File: config.mk
export PLATFORM = ihp-sg13g2
export DESIGN_NAME = pwm_drive
export DESIGN_NICKNAME = d
export VERILOG_FILES = /design/src/rtl/pwm_drive.sv
export SDC_FILE = /design/constraint.sdc
export NUM_CORES = 1
export LEC_CHECK = 0
export ABC_AREA = 0
export ABC_CLOCK_PERIOD_IN_PS = 1600
export BUFFER_PORTS_ARGS = -buffer_cell sg13g2_buf_1
export CAP_MARGIN = 20
export CORE_MARGIN = 22
export CORE_UTILIZATION = 50
export CTS_CLUSTER_SIZE = 5
export DETAILED_ROUTE_END_ITERATION = 6
export PLACE_DENSITY = 0.85
export SYNTH_ARGS = -nofsm -noshare
export SYNTH_HDL_FRONTEND = slang
export SYNTH_SLANG_ARGS = --single-unit
export TNS_END_PERCENT = 50
File: constraint.sdc
create_clock -name clk -period 1.6 [get_ports clk]
set_input_delay 0.48 -clock clk [delete_from_list [all_inputs] [get_ports clk]]
set_output_delay 0.48 -clock clk [all_outputs]
set_load 0.03 [all_outputs]
File: src/rtl/pwm_drive.sv
`default_nettype none
// ============================================================================
// Module      : pwm_drive
// Description : Period-based PWM driver. A prescaler divides clk into PWM
//               ticks, and a phase counter walks the ticks of each period.
//               The duty value is sampled only at period boundaries, so a
//               period always completes with the duty it started with.
//               Dropping enable lets the current period finish (DRAIN).
//               Raising enable again before the period ends resumes RUN
//               without restarting the period. Rising edges of the upstream
//               ready flag are counted, and the count saturates at 255.
//
// Ports       : clk          - clock, all state updates on the rising edge
//               rst          - asynchronous active-high reset
//               duty_cycle   - requested duty in ticks (clamped to STEPS)
//               ready        - ramp-complete flag from the upstream stage
//               enable       - level request to run the PWM
//               pwm          - PWM drive output
//               period_start - one-cycle pulse on the first cycle of a period
//               duty_applied - duty value in force for the current period
//               busy         - high while in RUN or DRAIN
//               ramp_count   - saturating count of completed upstream ramps
//
// Revision    : 1.0 - initial release
// ============================================================================
module pwm_drive #(
    parameter int PRESCALE = 10,  // clk cycles per PWM tick, 1..255
    parameter int STEPS    = 10   // ticks per period and full-scale duty, 1..15
) (
    input  logic       clk,
    input  logic       rst,
    input  logic [3:0] duty_cycle,
    input  logic       ready,
    input  logic       enable,
    output logic       pwm,
    output logic       period_start,
    output logic [3:0] duty_applied,
    output logic       busy,
    output logic [7:0] ramp_count
);

    // ------------------------------------------------------------------------
    // Constants
    // ------------------------------------------------------------------------
    localparam logic [7:0] c_PRE_MAX   = 8'(PRESCALE - 1);
    localparam logic [3:0] c_PHASE_MAX = 4'(STEPS - 1);
    localparam logic [3:0] c_STEPS     = 4'(STEPS);
    localparam logic [7:0] c_RAMP_MAX  = 8'd255;

    // State encoding
    localparam logic [1:0] c_ST_IDLE  = 2'd0;
    localparam logic [1:0] c_ST_RUN   = 2'd1;
    localparam logic [1:0] c_ST_DRAIN = 2'd2;

    // ------------------------------------------------------------------------
    // Registers
    // ------------------------------------------------------------------------
    logic [1:0] r_state;
    logic [7:0] r_prescale;
    logic [3:0] r_phase;
    logic [3:0] r_duty;
    logic       r_period_start;
    logic       r_ready;
    logic [7:0] r_ramp_count;

    // ------------------------------------------------------------------------
    // Combinational signals
    // ------------------------------------------------------------------------
    logic       w_busy;
    logic       w_tick;
    logic       w_period_end;
    logic [3:0] w_clamp;
    logic [7:0] w_prescale_adv;
    logic [3:0] w_phase_adv;
    logic       w_ready_rise;

    logic [1:0] w_state_nxt;
    logic [7:0] w_prescale_nxt;
    logic [3:0] w_phase_nxt;
    logic [3:0] w_duty_nxt;
    logic       w_period_start_nxt;

    assign w_busy = (r_state == c_ST_RUN) || (r_state == c_ST_DRAIN);

    // The prescaler stays at 0 while idle. With PRESCALE=1 it never leaves 0,
    // so every cycle is a tick.
    assign w_tick       = (r_prescale == c_PRE_MAX);
    assign w_period_end = w_busy && w_tick && (r_phase == c_PHASE_MAX);

    // Requests above full scale are limited to full scale (constant high).
    assign w_clamp = (duty_cycle > c_STEPS) ? c_STEPS : duty_cycle;

    // Free-running advance of the counters, used while RUN or DRAIN.
    assign w_prescale_adv = w_tick ? 8'd0 : (r_prescale + 8'd1);

    always_comb begin
        w_phase_adv = r_phase;
        if (w_tick) begin
            if (r_phase == c_PHASE_MAX) begin
                w_phase_adv = 4'd0;
            end else begin
                w_phase_adv = r_phase + 4'd1;
            end
        end
    end

    // ------------------------------------------------------------------------
    // FSM next-state and datapath next values
    // ------------------------------------------------------------------------
    always_comb begin
        w_state_nxt        = r_state;
        w_prescale_nxt     = r_prescale;
        w_phase_nxt        = r_phase;
        w_duty_nxt         = r_duty;
        w_period_start_nxt = 1'b0;

        case (r_state)
            c_ST_IDLE: begin
                if (enable) begin
                    // Start a fresh period on the same edge that leaves IDLE.
                    w_state_nxt        = c_ST_RUN;
                    w_prescale_nxt     = 8'd0;
                    w_phase_nxt        = 4'd0;
                    w_duty_nxt         = w_clamp;
                    w_period_start_nxt = 1'b1;
                end
            end

            c_ST_RUN: begin
                w_prescale_nxt = w_prescale_adv;
                w_phase_nxt    = w_phase_adv;
                if (w_period_end) begin
                    w_duty_nxt         = w_clamp;
                    w_period_start_nxt = 1'b1;
                end
                if (!enable) begin
                    w_state_nxt = c_ST_DRAIN;
                end
            end

            c_ST_DRAIN: begin
                w_prescale_nxt = w_prescale_adv;
                w_phase_nxt    = w_phase_adv;
                if (w_period_end) begin
                    if (enable) begin
                        // Re-enabled on the boundary: carry on as a normal
                        // period rollover.
                        w_state_nxt        = c_ST_RUN;
                        w_duty_nxt         = w_clamp;
                        w_period_start_nxt = 1'b1;
                    end else begin
                        // Drained: park the counters.
                        // The duty value is left in place.
                        w_state_nxt    = c_ST_IDLE;
                        w_prescale_nxt = 8'd0;
                        w_phase_nxt    = 4'd0;
                    end
                end else if (enable) begin
                    // Resume mid-period without touching the counters.
                    w_state_nxt = c_ST_RUN;
                end
            end

            default: begin
                // Unreachable encoding: recover to a clean idle.
                w_state_nxt    = c_ST_IDLE;
                w_prescale_nxt = 8'd0;
                w_phase_nxt    = 4'd0;
            end
        endcase
    end

    // ------------------------------------------------------------------------
    // State and datapath registers
    // ------------------------------------------------------------------------
    always_ff @(posedge clk or posedge rst) begin
        if (rst) begin
            r_state        <= c_ST_IDLE;
            r_prescale     <= 8'd0;
            r_phase        <= 4'd0;
            r_duty         <= 4'd0;
            r_period_start <= 1'b0;
        end else begin
            r_state        <= w_state_nxt;
            r_prescale     <= w_prescale_nxt;
            r_phase        <= w_phase_nxt;
            r_duty         <= w_duty_nxt;
            r_period_start <= w_period_start_nxt;
        end
    end

    // ------------------------------------------------------------------------
    // Upstream ramp counter: counts rising edges of ready, in any state
    // ------------------------------------------------------------------------
    assign w_ready_rise = ready && !r_ready;

    always_ff @(posedge clk or posedge rst) begin
        if (rst) begin
            r_ready      <= 1'b0;
            r_ramp_count <= 8'd0;
        end else begin
            r_ready <= ready;
            if (w_ready_rise && (r_ramp_count != c_RAMP_MAX)) begin
                r_ramp_count <= r_ramp_count + 8'd1;
            end
        end
    end

    // ------------------------------------------------------------------------
    // Outputs
    // ------------------------------------------------------------------------
    // The PWM output is decoded directly from registers, so it adds no latency.
    // A duty of 0 never satisfies the compare. A duty of STEPS always does.
    assign pwm          = w_busy && (r_phase < r_duty);
    assign busy         = w_busy;
    assign period_start = r_period_start;
    assign duty_applied = r_duty;
    assign ramp_count   = r_ramp_count;

endmodule
`default_nettype wire

File: ihp-sg13g2_excerpts/config.mk
# Excerpt of ihp-sg13g2/config.mk
# The design's config.mk overrides what is set with ?=.
export DONT_USE_CELLS += \
sg13g2_lgcp_1 \
sg13g2_sighold \
sg13g2_slgcp_1 \
sg13g2_dfrbp_2
export CORE_MARGIN ?= 17.5
export PLACE_DENSITY ?= 0.65
export MIN_ROUTING_LAYER    ?= Metal2
export MAX_ROUTING_LAYER    ?= Metal5
File: ihp-sg13g2_excerpts/tech.lef
# Excerpt of ihp-sg13g2/lef/sg13g2_tech.lef
LAYER Metal2
  TYPE ROUTING ;
  DIRECTION VERTICAL ;
  PITCH 0.48 ;
  WIDTH 0.20 ;
END Metal2
LAYER Metal3
  TYPE ROUTING ;
  DIRECTION HORIZONTAL ;
  PITCH 0.42 ;
  WIDTH 0.20 ;
END Metal3
LAYER Metal4
  TYPE ROUTING ;
  DIRECTION VERTICAL ;
  PITCH 0.48 ;
  WIDTH 0.20 ;
END Metal4
LAYER Metal5
  TYPE ROUTING ;
  DIRECTION HORIZONTAL ;
  PITCH 0.42 ;
  WIDTH 0.20 ;
END Metal5
# Excerpt of ihp-sg13g2/lef/sg13g2_stdcell.lef
SITE CoreSite
  CLASS CORE ;
  SIZE 0.48 BY 3.78 ;
END CoreSite
File: ihp-sg13g2_excerpts/setRC.tcl
# Excerpt of ihp-sg13g2/setRC.tcl
# kohm/um and pF/um, for estimates until the routed wires are extracted.
set_layer_rc -layer Metal2 -resistance 2.53519E-03 -capacitance 1.69121E-04
set_layer_rc -layer Metal3 -resistance 1.54329E-03 -capacitance 1.82832E-04
set_layer_rc -layer Metal4 -resistance 6.31424E-04 -capacitance 1.66454E-04
set_layer_rc -layer Metal5 -resistance 6.84051E-04 -capacitance 8.57431E-05
set_wire_rc -signal -resistance 2.07259E-03 -capacitance 1.73072E-04
set_wire_rc -clock -resistance 2.48603E-03 -capacitance 1.44812E-04
File: ihp-sg13g2_excerpts/cells.lib
/* An excerpt, not the whole library; the values are those that the flow read. It holds, for a
   selection of cell families, the type with the most instances after synthesis of the first run. It
   also covers part of the worst setup path after layout of the first run. Delay tables are given
   for some arcs of that path, cut to the rows and columns near its slews and loads. Where several
   tables fit an arc's edges, the slowest sets its delay; tables that set no delay on this path are
   left out. Other cells, attributes and tables are omitted. */
/* ihp-sg13g2/lib/sg13g2_stdcell_typ_1p20V_25C.lib */
library (sg13g2_stdcell_typ_1p20V_25C) {
  delay_model : table_lookup;
  capacitive_load_unit (1,pf);
  leakage_power_unit : "1pW";
  time_unit : "1ns";
  voltage_unit : "1V";
  nom_temperature : 25;
  nom_voltage : 1.2;
  operating_conditions (sg13g2_stdcell_typ_1p20V_25C) {
    process : 1;
    temperature : 25;
    voltage : 1.2;
  }
  lu_table_template (TIMING_DELAY_7x7ds1) {
    variable_1 : input_net_transition;
    variable_2 : total_output_net_capacitance;
  }
  cell (sg13g2_a21oi_1) {
    area : 9.072;
    cell_leakage_power : 114.477;
    pin (Y) {
      direction : "output";
      function : "!((A1*A2)+B1)";
    }
    pin (A1) {
      direction : "input";
      capacitance : 0.00301392;
    }
    pin (A2) {
      direction : "input";
      capacitance : 0.00304949;
    }
    pin (B1) {
      direction : "input";
      capacitance : 0.00287829;
    }
  }
  cell (sg13g2_buf_2) {
    area : 9.072;
    pin (X) {
      direction : "output";
      function : "A";
      timing () {
        related_pin : "A";
        timing_sense : positive_unate;
        timing_type : combinational;
        cell_fall (TIMING_DELAY_7x7ds1) {
          index_1 ("0.0186, 0.0966");
          index_2 ("0.001, 0.0468");
          values ( \
            "0.0610477, 0.122568", \
            "0.0973287, 0.160149" \
          );
        }
      }
    }
    pin (A) {
      direction : "input";
      capacitance : 0.00261926;
    }
  }
  cell (sg13g2_dfrbpq_1) {
    area : 48.9888;
    cell_leakage_power : 510.516;
    pin (Q) {
      direction : "output";
      function : "IQ";
      timing () {
        related_pin : "CLK";
        timing_sense : non_unate;
        timing_type : rising_edge;
        cell_rise (TIMING_DELAY_7x7ds1) {
          index_1 ("0.0186, 0.0966, 0.174");
          index_2 ("0.0234, 0.039");
          values ( \
            "0.221556, 0.264872", \
            "0.259702, 0.303134", \
            "0.28525, 0.328671" \
          );
        }
      }
    }
    pin (CLK) {
      direction : "input";
      capacitance : 0.00276968;
    }
    pin (D) {
      direction : "input";
      capacitance : 0.00141962;
    }
    pin (RESET_B) {
      direction : "input";
      capacitance : 0.00508666;
    }
    ff (IQ,IQN) {
      clear : "RESET_B'";
      clocked_on : "CLK";
      next_state : "D";
    }
  }
  cell (sg13g2_inv_1) {
    area : 5.4432;
    cell_leakage_power : 63.0032;
    pin (Y) {
      direction : "output";
      function : "!(A)";
    }
    pin (A) {
      direction : "input";
      capacitance : 0.00286745;
    }
  }
  cell (sg13g2_inv_2) {
    area : 7.2576;
    pin (Y) {
      direction : "output";
      function : "!(A)";
      timing () {
        related_pin : "A";
        timing_sense : negative_unate;
        timing_type : combinational;
        cell_fall (TIMING_DELAY_7x7ds1) {
          index_1 ("0.174, 0.3294, 0.6408");
          index_2 ("0.001, 0.0468");
          values ( \
            "0.0429622, 0.15119", \
            "0.0539328, 0.201876", \
            "0.0687964, 0.27678" \
          );
        }
      }
    }
    pin (A) {
      direction : "input";
      capacitance : 0.00567488;
    }
  }
  cell (sg13g2_nor2_1) {
    area : 7.2576;
    cell_leakage_power : 82.9235;
    pin (Y) {
      direction : "output";
      function : "!(A+B)";
    }
    pin (A) {
      direction : "input";
      capacitance : 0.00304068;
    }
    pin (B) {
      direction : "input";
      capacitance : 0.00291906;
    }
  }
  cell (sg13g2_o21ai_1) {
    area : 9.072;
    pin (Y) {
      direction : "output";
      function : "!((A1+A2)*B1)";
      timing () {
        related_pin : "B1";
        timing_sense : negative_unate;
        timing_type : combinational;
        when : "(!A1 * A2)";
        cell_rise (TIMING_DELAY_7x7ds1) {
          index_1 ("0.0186, 0.0966");
          index_2 ("0.001, 0.0234, 0.039");
          values ( \
            "0.0262113, 0.103863, 0.156151", \
            "0.049992, 0.147256, 0.200681" \
          );
        }
      }
    }
    pin (A1) {
      direction : "input";
      capacitance : 0.00337155;
    }
    pin (A2) {
      direction : "input";
      capacitance : 0.0033406;
    }
    pin (B1) {
      direction : "input";
      capacitance : 0.00320963;
    }
  }
  cell (sg13g2_xnor2_1) {
    area : 14.5152;
    pin (Y) {
      direction : "output";
      function : "!(A^B)";
      timing () {
        related_pin : "A";
        timing_sense : non_unate;
        timing_type : combinational;
        cell_rise (TIMING_DELAY_7x7ds1) {
          index_1 ("0.0186, 0.0966, 0.174, 0.3294");
          index_2 ("0.001, 0.0234, 0.039");
          values ( \
            "0.0543961, 0.186415, 0.276347", \
            "0.0819378, 0.218583, 0.308879", \
            "0.0990472, 0.246367, 0.337443", \
            "0.12188, 0.295512, 0.392438" \
          );
        }
      }
    }
    pin (A) {
      direction : "input";
      capacitance : 0.00562179;
    }
    pin (B) {
      direction : "input";
      capacitance : 0.00508831;
    }
  }
}
# Cells and area after synthesis of the first run, for the excerpt's cell types
# cell_type count total_area_um2
set synth_cell_usage {}
lappend synth_cell_usage {dfrbpq_1 28 1371.7}
lappend synth_cell_usage {a21oi_1 11 99.8}
lappend synth_cell_usage {nor2_1 10 72.6}
lappend synth_cell_usage {inv_1 10 54.4}
lappend synth_cell_usage {o21ai_1 9 81.6}
lappend synth_cell_usage {xnor2_1 5 72.6}
lappend synth_cell_usage {{types not in the excerpt (19)} 70 772.8}
lappend synth_cell_usage {total 143 2525.5}

# Cell delays on the worst setup path of the routed design of the first run
# Loads are pin plus wire capacitance. Wire resistance can move a delay away from a plain table lookup.
dict set report layout_path_start {
  path_kind {flip-flop to output port}
  launch_clock_arrival_ns 0.1926
}
# cell_type arc edges wire_delay_in_ns in_slew_ns load_pF arc_delay_ns
set layout_path_arcs {}
lappend layout_path_arcs {dfrbpq_1 CLK->Q rise->rise 0.0000 0.0492 0.0332 0.2635}
lappend layout_path_arcs {xnor2_1 A->Y rise->rise 0.0003 0.1401 0.0211 0.2193}
lappend layout_path_arcs {inv_2 A->Y rise->fall 0.0003 0.2038 0.0239 0.1026}
lappend layout_path_arcs {o21ai_1 B1->Y fall->rise 0.0003 0.0777 0.0051 0.0612}
lappend layout_path_arcs {a21oi_1 B1->Y rise->fall 0.0001 0.0886 0.0038 0.0509}
lappend layout_path_arcs {buf_2 A->X fall->fall 0.0000 0.0535 0.0346 0.1225}
dict set report layout_capture {
  arrival_time_ns 1.0142
  required_time_ns 1.1200
  path_slack_ns 0.1058
}

==> results of run 1 <==
-- per-stage QoR --
stage                     setup WS [ns]  std cells
final                             0.106        173
after global routing             0.0235        173
after CTS                        0.0521        173
after detailed placement          0.147        168
after global placement            0.219        168
after floorplan                   0.294        143
-- cells in the final DEF (no fill, tap or decap), types with 3 or more instances in the layout --
cell and n:
mux2_1 6, nand2_1 9, nor2_1 10, and2_1 6, nand3_1 4, o21ai_1 9, a21oi_1 11, xor2_1 6
xnor2_1 5, nor3_1 4, a22oi_1 3, and3_1 3, buf_1 27, dfrbpq_1 28, inv_1 8, nand2b_1 9
buf_4 5, nand4_1 7
-- worst reg2reg max path, delay by kind of cell (launching register included) --
kind | cells | stage delay (ns)
buffers and inverters | 1 | 0.19
AND/OR/NAND/NOR | 3 | 0.44
AO/OA/AOI/OAI | 2 | 0.21
flip-flops | 1 | 0.22
-- per-layer routing --
layer / routed length (um) / up-vias
Metal1: - / 574
Metal2: 2560 / 511
Metal3: 1650 / 42
Metal4: 216 / 3
Metal5: 12 / -
-- registers in the layout (all words and copies together), names as in the netlist --
register and cells:
duty_applied 4, period_start 1, r_phase 4, r_prescale 8, r_ready 1, r_state 2
ramp_count 8
-- power by group --
part | switching, mW | total, mW | internal (mW)
sequential | 0.0970 | 1.23 | 1.13
combinational | 0.248 | 0.389 | 0.141
clock | 0.140 | 0.256 | 0.116
-- logic make-up after synthesis --
group | count (synthesis) | synth area share (%)
and+or+nand+nor | 60 | 22.3
buffers and inverters | 13 | 3.30
xor gates and xnor gates | 11 | 6.32
DFF | 28 | 54.3
AOI/OAI and AO/OA | 25 | 9.48
muxes | 6 | 4.31
-- cell type report --
class | instances | area [um2] | share of cell area, %
clock buffers | 5 | 72.6 | 2.61
inverters | 10 | 58.1 | 2.09
multi-input cells | 102 | 1070 | 38.5
flip-flops and latches | 28 | 1370 | 49.4
repair buffers | 28 | 205 | 7.38
-- worst max-delay path by stage --
stage               startpoint         endpoint  slack, ns  cells after the start
global placement        enable    r_prescale[7]       0.22                      6
floorplan           r_state[1]              pwm       0.29                      4
CTS                 r_phase[1]              pwm       0.05                      6
global route        r_phase[0]              pwm       0.02                      6
finish              r_state[1]              pwm       0.11                      5
detailed placement      enable  duty_applied[2]       0.15                      6
==> qor_table.md, run 1 <==
| Result | Value | Unit |
|:---|:---|:---|
| Ys flop type | dfrbpq_1 | - |
| Clock-pin slew on the worst setup and hold paths | 0.05 | ns |
| Worst IR drop on VDD | 4.25 | mV |
| Std cell rows | 18 | - |
| Sinks on Clock Net | 28 | - |
| Area share of the leading cell type in the synthesized netlist | 54.3 | % |
| First-pass GRT wire length | 7.06 | mm |
| Pins over their fanout limit | 0 | - |
| Netlist area before placement | 2530 | um2 |
| Deepest level of the CTS H-tree | 2 | - |
| Top Usage Layer GRT | Metal2 | - |
| GP Congestion | 0.489 | - |
| Number of buffers added by the clock tree synthesis step | 5 | - |
| Maximum number of buffers from clock root to sink | 2 | - |
| Buffer cell driving the clock tree root | buf_4 | - |
| Worst r2r dst | r_phase[3] | - |
| Insertion delay of the later-clocked pin in the worst-skew pair | 0.19 | ns |
| Startpoint of the lowest-slack hold path | ramp_count[2] | - |
| Top area cells in the synthesized netlist | dfrbpq_1 54%, mux2_1 4.3%, a21oi_1 4.0% | - |
| Vias per cell | 6.53 | - |
| Critical path, cell by cell | xnor2_1 > inv_2 > o21ai_1 > a21oi_1 > buf_2 | - |
| Worst setup slack for register-to-register paths | 0.41 | ns |
| Core Area | 4800 | um2 |
| Number of top-level pins | 23 | - |
| Endpoint type of the worst setup path | output port | - |
| Metal3 Resource Use GR | 6.65 | % |
| Antenna violation net count after detailed routing | 0 | - |
| Final critical-path share of the clock period | 93.4 | % |
| Cell depth of the worst min-delay path | 1 | - |
| Signal arrival time at the worst endpoint | 1.01 | ns |
| Total count of max-transition violations in the final report | 0 | - |
| Status | complete, no violations | - |
| Avg WL per Cell | 25.6 | um |
| Total number of vias | 1130 | - |
| Setup repair after global routing missed its margin | false | - |
| Antenna violations before repair | 0 | - |
| # fillers | 266 | - |
| Lkg Pwr | 136 | nW |
| Number of gates resized after cts | 0 | - |
| Share of the yosys chip area belonging to registers | 54.3 | % |
| Critical path class | flip-flop to output port | - |
| Leading post-synthesis cells by instance count | 28 x dfrbpq_1, 11 x a21oi_1, 10 x inv_1, 10 x nor2_1 | - |
| Maximum cell stage delay along the critical path | 0.26 | ns |
| Number of setup buffers added after CTS | 0 | - |
| Vias in the first global route | 1109 | - |
| Overall fraction of global-route tracks in use | 5.09 | % |
| Mapped Nets | 151 | - |
| Count leader, synth | dfrbpq_1 | - |
| Maximum frequency from static timing analysis | 0.669 | GHz |
| Die span in y | 115 | um |
| Total power divided by cell area | 675 | nW/um2 |
| CP bufs+invs | 2 | - |
| CTS hold repair buffers | 0 | - |
| Die outline width | 115 | um |
| Worst hold slack | 0.289 | ns |
| Final #Nets | 183 | - |
| Kind of cell adding the most delay to the critical path | flip-flops | - |
| Minimum clock period after layout | 1.49 | ns |
| Hold Path End | ramp_count[2] | - |
| Clock tree from TritonCTS | built | - |
| Total power of the final layout | 1.88 | mW |
| Post-Route Utilization | 57.9 | % |
| Share of post-route cells with drive strength above 1 | 5.78 | % |
| Starting utilization of the core area | 52.6 | % |
| Yosys Warn Count | 1 | - |
| Gr ovfl total | 0 | - |
| Worst EP required | 1.12 | ns |
| Average size of a mapped cell | 17.7 | um2 |
| Distinct cell type count after synthesis | 25 | - |
| Max Cap Violations | 0 | - |
| Area post-placement | 2700 | um2 |
| Slew Limit Headroom | 85.8 | % |
| Wirelength, routed | 4.44 | mm |
| Worst-case clock skew | 0.00242 | ns |
| Kind of start point of the critical path | flip-flop | - |
| Min-Delay Path Class | flip-flop to flip-flop | - |
| Start of the worst register-to-register path | r_prescale[2] | - |
| Syn Inst Count | 143 | - |
| Half-perimeter wire length after placement | 3.49 | mm |
| Worst-path fanout max | 7 | - |
| Reg2Reg Depth | 6 | - |
| Cell taking the most area after synthesis | dfrbpq_1 | - |
| Grt Metal2 use | 14.8 | % |
| CP max stage cell | dfrbpq_1 | - |
| Register bit count reported by yosys | 28 | - |
| Hold Violations, Final | 0 | - |
| Maximum number of pins on one net before global-route repair | 9 | - |
| Layout area overhead | 9.99 | % |
| Total Negative Setup Slacks | 0 | ns |
| Tap cell instance count | 0 | - |
| ANT cells | 0 | - |
| Slew of the pin with the lowest slew margin | 0.356 | ns |
| Total of endpoints with negative setup slack in the final report | 0 | - |
| Post-route DRC violation count | 0 | - |
| Area of all placed cells without fillers | 2780 | um2 |
| Metal4 track demand over resource in global routing | 0 | % |
| Number of DRC markers in iteration 0 | 89 | - |
| Count of buffers inserted at the top-level ports | 22 | - |
| Die Area | 13200 | um2 |
| Pre-Repair DR Iteration Count | 4 | - |
(Power assumes the default switching activity.)
==> inputs of run 2 (changes only) <==
--- a/constraint.sdc
+++ b/constraint.sdc
@@ -3,2 +3,2 @@
 set_output_delay 0.48 -clock clk [all_outputs]
-set_load 0.03 [all_outputs]
+set_load 0.02 [all_outputs]
==> qor_table.md, run 2 (synthesized netlist as in run 1, its figures left out) <==
| Result | Value | Unit | vs previous |
|:---|:---|:---|:---|
| Insertion delay of the later-clocked pin in the worst-skew pair | 0.19 | ns | about the same |
| Die outline width | 115 | um | unchanged |
| Slew of the pin with the lowest slew margin | 0.356 | ns | unchanged |
| Count of buffers inserted at the top-level ports | 22 | - | unchanged |
| Number of DRC markers in iteration 0 | 89 | - | unchanged |
| Critical path class | flip-flop to output port | - |  |
| Die span in y | 115 | um | unchanged |
| Wirelength, routed | 4.44 | mm | about the same |
| Endpoint type of the worst setup path | output port | - |  |
| Worst r2r dst | r_phase[3] | - |  |
| Slew Limit Headroom | 85.8 | % | unchanged |
| Vias in the first global route | 1109 | - | unchanged |
| Avg WL per Cell | 25.6 | um | about the same |
| Final non-filler cell total | 173 | - | unchanged |
| Post-route DRC violation count | 0 | - | unchanged |
| Grt Metal2 use | 14.8 | % | unchanged |
| Most frequent cells in the layout | 28 x dfrbpq_1, 28 x buf_1, 11 x a21oi_1 | - |  |
| GP Congestion | 0.489 | - | unchanged |
| CTS hold repair buffers | 0 | - | unchanged |
| Std cell rows | 18 | - | unchanged |
| Area post-placement | 2700 | um2 | unchanged |
| Number of top-level pins | 23 | - | unchanged |
| Worst EP required | 1.12 | ns | about the same |
| Post-Route Utilization | 57.8 | % | about the same |
| Worst setup slack for register-to-register paths | 0.41 | ns | about the same |
| Share of post-route cells with drive strength above 1 | 5.20 | % | -0.58 points |
| Hold Violations, Final | 0 | - | unchanged |
| Layout area overhead | 9.91 | % | about the same |
| Core Area | 4800 | um2 | unchanged |
| Kind of start point of the critical path | flip-flop | - |  |
| Placed Cells | 168 | - | unchanged |
| Pre-Repair DR Iteration Count | 4 | - | unchanged |
| Clock-pin slew on the worst setup and hold paths | 0.05 | ns | about the same |
| Top Usage Layer GRT | Metal2 | - |  |
| Tap cell instance count | 0 | - | unchanged |
| Starting utilization of the core area | 52.6 | % | unchanged |
| Area of all placed cells without fillers | 2780 | um2 | about the same |
| Status | complete, no violations | - |  |
| # fillers | 265 | - | -0.38% |
| Total count of max-transition violations in the final report | 0 | - | unchanged |
| Half-perimeter wire length after placement | 3.49 | mm | unchanged |
| Sinks on Clock Net | 28 | - | unchanged |
| Min-Delay Path Class | flip-flop to flip-flop | - |  |
| Total power divided by cell area | 661 | nW/um2 | -2.1% |
| ANT cells | 0 | - | unchanged |
| Clock tree from TritonCTS | built | - |  |
| Signal arrival time at the worst endpoint | 1.01 | ns | about the same |
| Final #Nets | 183 | - | unchanged |
| Antenna violations before repair | 0 | - | unchanged |
| Worst-case clock skew | 0.00242 | ns | -0.00000188 ns |
| Antenna violation net count after detailed routing | 0 | - | unchanged |
| Metal3 Resource Use GR | 6.65 | % | unchanged |
| Minimum clock period after layout | 1.49 | ns | +0.000151 ns |
| Maximum frequency from static timing analysis | 0.669 | GHz | about the same |
| Metal4 track demand over resource in global routing | 0 | % | unchanged |
| Reg2Reg Depth | 6 | - | unchanged |
| First-pass GRT wire length | 7.06 | mm | unchanged |
| Number of buffers added by the clock tree synthesis step | 5 | - | unchanged |
| Startpoint of the lowest-slack hold path | ramp_count[2] | - |  |
| Pins over their fanout limit | 0 | - | unchanged |
| Setup repair after global routing missed its margin | false | - |  |
| Worst-path fanout max | 7 | - | unchanged |
| Lkg Pwr | 136 | nW | +0.24% |
| Maximum number of buffers from clock root to sink | 2 | - | unchanged |
| Max Cap Violations | 0 | - | unchanged |
| Vias per cell | 6.53 | - | unchanged |
| Final critical-path share of the clock period | 93.4 | % | about the same |
| Gr ovfl total | 0 | - | unchanged |
| Hold Path End | ramp_count[2] | - |  |
| Die Area | 13200 | um2 | unchanged |
| Worst IR drop on VDD | 4.22 | mV | -0.70% |
| Total Negative Setup Slacks | 0 | ns | unchanged |
| Overall fraction of global-route tracks in use | 5.09 | % | unchanged |
| Start of the worst register-to-register path | r_prescale[2] | - |  |
| Deepest level of the CTS H-tree | 2 | - | unchanged |
| Total number of vias | 1130 | - | unchanged |
| Cell depth of the worst min-delay path | 1 | - | unchanged |
| Total of endpoints with negative setup slack in the final report | 0 | - | unchanged |
| Buffer cell driving the clock tree root | buf_4 | - |  |
| Maximum number of pins on one net before global-route repair | 9 | - | unchanged |
## run 2: worst max-delay path, stage by stage (launching register included)
cell and delay, ns:
dfrbpq_1 0.26, xnor2_1 0.22, inv_2 0.10, o21ai_1 0.06, a21oi_1 0.05, buf_1 0.12
## run 2: metrics by stage
stage	hold WS (ns)	total power, mW	setup WS (ns)
after floorplan	0.300	1.46	0.328
after global placement	0.278	1.57	0.219
after detailed placement	0.287	1.60	0.147
after CTS	0.296	1.85	0.0772
after global routing	0.310	1.91	0.0245
final	0.289	1.84	0.106
## run 2: cell type report
cell class	instances	area (um2)	share of cell area [%]
clock buffers	5	72.6	2.61
flip-flops and latches	28	1370	49.4
repair buffers	28	203	7.32
inverters	10	58.1	2.09
multi-input cells	102	1070	38.6
## run 2: worst max-delay path by stage
stage                     from               to  slack [ns]  cells after the start
finish              r_state[1]              pwm        0.11                      5
global route        r_phase[0]              pwm        0.02                      6
CTS                 r_state[1]              pwm        0.08                      5
detailed placement      enable  duty_applied[2]        0.15                      6
global placement        enable    r_prescale[7]        0.22                      6
floorplan               enable    r_prescale[7]        0.33                      6
## run 2: power breakdown
part           switching, mW  internal [mW]  total [mW]
combinational          0.209          0.139       0.348
sequential            0.0969           1.13        1.23
clock                  0.140          0.116       0.256
## run 2: per-layer routing
layer | vias to the layer above | wire (um)
Metal3 | 42 | 1650
Metal5 | - | 12
Metal1 | 574 | -
Metal4 | 3 | 216
Metal2 | 511 | 2560
## run 2: repair_timing
item | 4_1_cts | 5_1_grt
setup buffers | 0 | 0
setup endpoints to repair | 0 | 1
resized for setup | 0 | 2
==> inputs of run 3 (changes only) <==
Settings changed: ABC_CLOCK_PERIOD_IN_PS 1600 to 1800, CORE_MARGIN 22 to not set.
Clock period 1.6 ns to 1.8 ns, I/O delays scaled along.
==> qor_table.md, run 3 (synthesized netlist as in run 1, its figures left out) <==
| Result | Value | Unit | vs previous |
|:---|:---|:---|:---|
| Core Area | 4800 | um2 | unchanged |
| Cell depth of the worst min-delay path | 1 | - | unchanged |
| Slew Limit Headroom | 86.6 | % | +0.75 points |
| Worst IR drop on VDD | 4.93 | mV | +17% |
| Final critical-path share of the clock period | 87.0 | % |  |
| Minimum clock period after layout | 1.57 | ns |  |
| Max Cap Violations | 0 | - | unchanged |
| Startpoint of the lowest-slack hold path | ramp_count[2] | - |  |
| Avg WL per Cell | 22.8 | um | -11% |
| Vias per cell | 6.33 | - | -3.2% |
| Leading cell type in the layout, fill and taps excluded | dfrbpq_1 | - |  |
| Share of post-route cells with drive strength above 1 | 4.07 | % | -1.1 points |
| Endpoint type of the worst setup path | output port | - |  |
| Gr ovfl total | 0 | - | unchanged |
| Kind of start point of the critical path | flip-flop | - |  |
| Clock-pin slew on the worst setup and hold paths | 0.05 | ns | about the same |
| Total power divided by cell area | 587 | nW/um2 | -11% |
| Worst EP required | 1.26 | ns | +0.14 ns |
| Sequential Power Share | 67.4 | % | +0.3 points |
| GP Congestion | 0.491 | - | +0.35% |
| Min-Delay Path Class | flip-flop to flip-flop | - |  |
| Number of DRC markers in iteration 0 | 73 | - | -18% |
| Clock tree from TritonCTS | built | - |  |
| Half-perimeter wire length after placement | 2.99 | mm | -14% |
| Worst hold slack | 0.305 | ns | +0.0159 ns |
| Layout area overhead | 9.48 | % |  |
| ANT cells | 0 | - | unchanged |
| CTS hold repair buffers | 0 | - | unchanged |
| Vias in the first global route | 1097 | - | -1.1% |
| Starting utilization of the core area | 52.6 | % | unchanged |
| Number of top-level pins | 23 | - | unchanged |
| Worst-case clock skew | 0.00459 | ns | +0.00217 ns |
| Most frequent cells in the layout | 28 x dfrbpq_1, 27 x buf_1, 11 x a21oi_1 | - |  |
| Setup repair after global routing missed its margin | false | - |  |
| Maximum frequency from static timing analysis | 0.639 | GHz |  |
| Signal arrival time at the worst endpoint | 1.03 | ns | +0.02 ns |
| Hold Violations, Final | 0 | - | unchanged |
| Total count of max-transition violations in the final report | 0 | - | unchanged |
| Slew of the pin with the lowest slew margin | 0.337 | ns | -0.0187 ns |
| Total of endpoints with negative setup slack in the final report | 0 | - | unchanged |
| Antenna violations before repair | 0 | - | unchanged |
| Antenna violation net count after detailed routing | 0 | - | unchanged |
| Insertion delay of the later-clocked pin in the worst-skew pair | 0.20 | ns | about the same |
| Die span in y | 106 | um | -7.8% |
| Sinks on Clock Net | 28 | - | unchanged |
| Lkg Pwr | 140 | nW | +3.0% |
| Number of gates resized after cts | 0 | - | unchanged |
| Worst r2r dst | r_phase[2] | - |  |
| Number of setup buffers added after CTS | 0 | - | unchanged |
| Overall fraction of global-route tracks in use | 5.37 | % | +0.28 points |
| First-pass GRT wire length | 6.53 | mm | -7.5% |
| Tap cell instance count | 0 | - | unchanged |
| Switch Pwr | 0.388 | mW | -13% |
| Die outline width | 106 | um | -7.8% |
| Total number of vias | 1088 | - | -3.7% |
| # fillers | 254 | - | -4.2% |
| Relative contribution of the clock network to total power | 14.0 | % | about the same |
| Std cell rows | 18 | - | unchanged |
| Maximum number of pins on one net before global-route repair | 9 | - | unchanged |
| Worst setup slack for register-to-register paths | 0.52 | ns | +0.11 ns |
| Pre-Repair DR Iteration Count | 4 | - | unchanged |
| Final #Nets | 182 | - | -0.55% |
| Maximum number of buffers from clock root to sink | 2 | - | unchanged |
| Number of buffers added by the clock tree synthesis step | 5 | - | unchanged |
| Status | complete, no violations | - |  |
| Die Area | 11300 | um2 | -15% |
| Hold Path End | ramp_count[2] | - |  |
| Total Negative Setup Slacks | 0 | ns | unchanged |
| Pins over their fanout limit | 0 | - | unchanged |
| Count of buffers inserted at the top-level ports | 22 | - | unchanged |
| Total internal power | 1.23 | mW | -11% |
| Gate power share | 18.6 | % | -0.4 points |
| Start of the worst register-to-register path | r_prescale[2] | - |  |
| Reg2Reg Depth | 6 | - | unchanged |
| Buffer cell driving the clock tree root | buf_4 | - |  |
| Post-route DRC violation count | 0 | - | unchanged |
| Switching power as a share of total power | 23.9 | % | -0.39 points |
| Wirelength, routed | 3.93 | mm | -11% |
| Critical path class | flip-flop to output port | - |  |
| Deepest level of the CTS H-tree | 2 | - | unchanged |
| Worst-path fanout max | 6 | - | -1 |
run 3: layer usage:
metal | global-route usage (%) | wire length, um
Metal2 | 15.0 | 2300
Metal3 | 7.45 | 1520
Metal4 | 0 | 95
Metal5 | 0 | 6
run 3: power by group through the flow:
stage,registers (mW),logic [mW],clock network (mW)
after floorplan,1.13,0.167,0
after global placement,1.10,0.294,0
after detailed placement,1.11,0.305,0
after CTS,1.09,0.307,0.231
after global routing,1.11,0.338,0.250
final,1.09,0.302,0.226
run 3: through the flow:
step	area, um2	total power [mW]	utilization (%)	setup WS (ns)	instances
floorplan	2530	1.30	-	0.468	143
global placement	2690	1.39	56.1	0.360	167
detailed placement	2690	1.41	56.1	0.306	167
CTS	2770	1.63	57.6	0.223	172
global route	2770	1.69	57.6	0.147	172
finish	2770	1.62	57.6	0.234	172
run 3: critical path: stages (launching register included):
cell and delay, ns:
dfrbpq_1 0.21, inv_1 0.12, a22oi_1 0.10, a21oi_1 0.11, a22oi_1 0.08, a21oi_1 0.08
buf_1 0.13
run 3: worst max path at each step:
stage,from,end,slack [ns]
3_3_place_gp,enable,r_prescale[7],0.36
4_1_cts,r_state[1],pwm,0.22
2_1_floorplan,enable,r_prescale[7],0.47
5_1_grt,r_state[1],pwm,0.15
6_report,r_phase[1],pwm,0.23
3_5_place_dp,enable,duty_applied[3],0.31
run 3: layout make-up:
class / count / area, um2 / area share [%]
clock buffers: 5 / 72.6 / 2.62
inverters: 10 / 54.4 / 1.97
multi-input cells: 102 / 1070 / 38.7
flip-flops and latches: 28 / 1370 / 49.6
repair buffers: 27 / 196 / 7.09
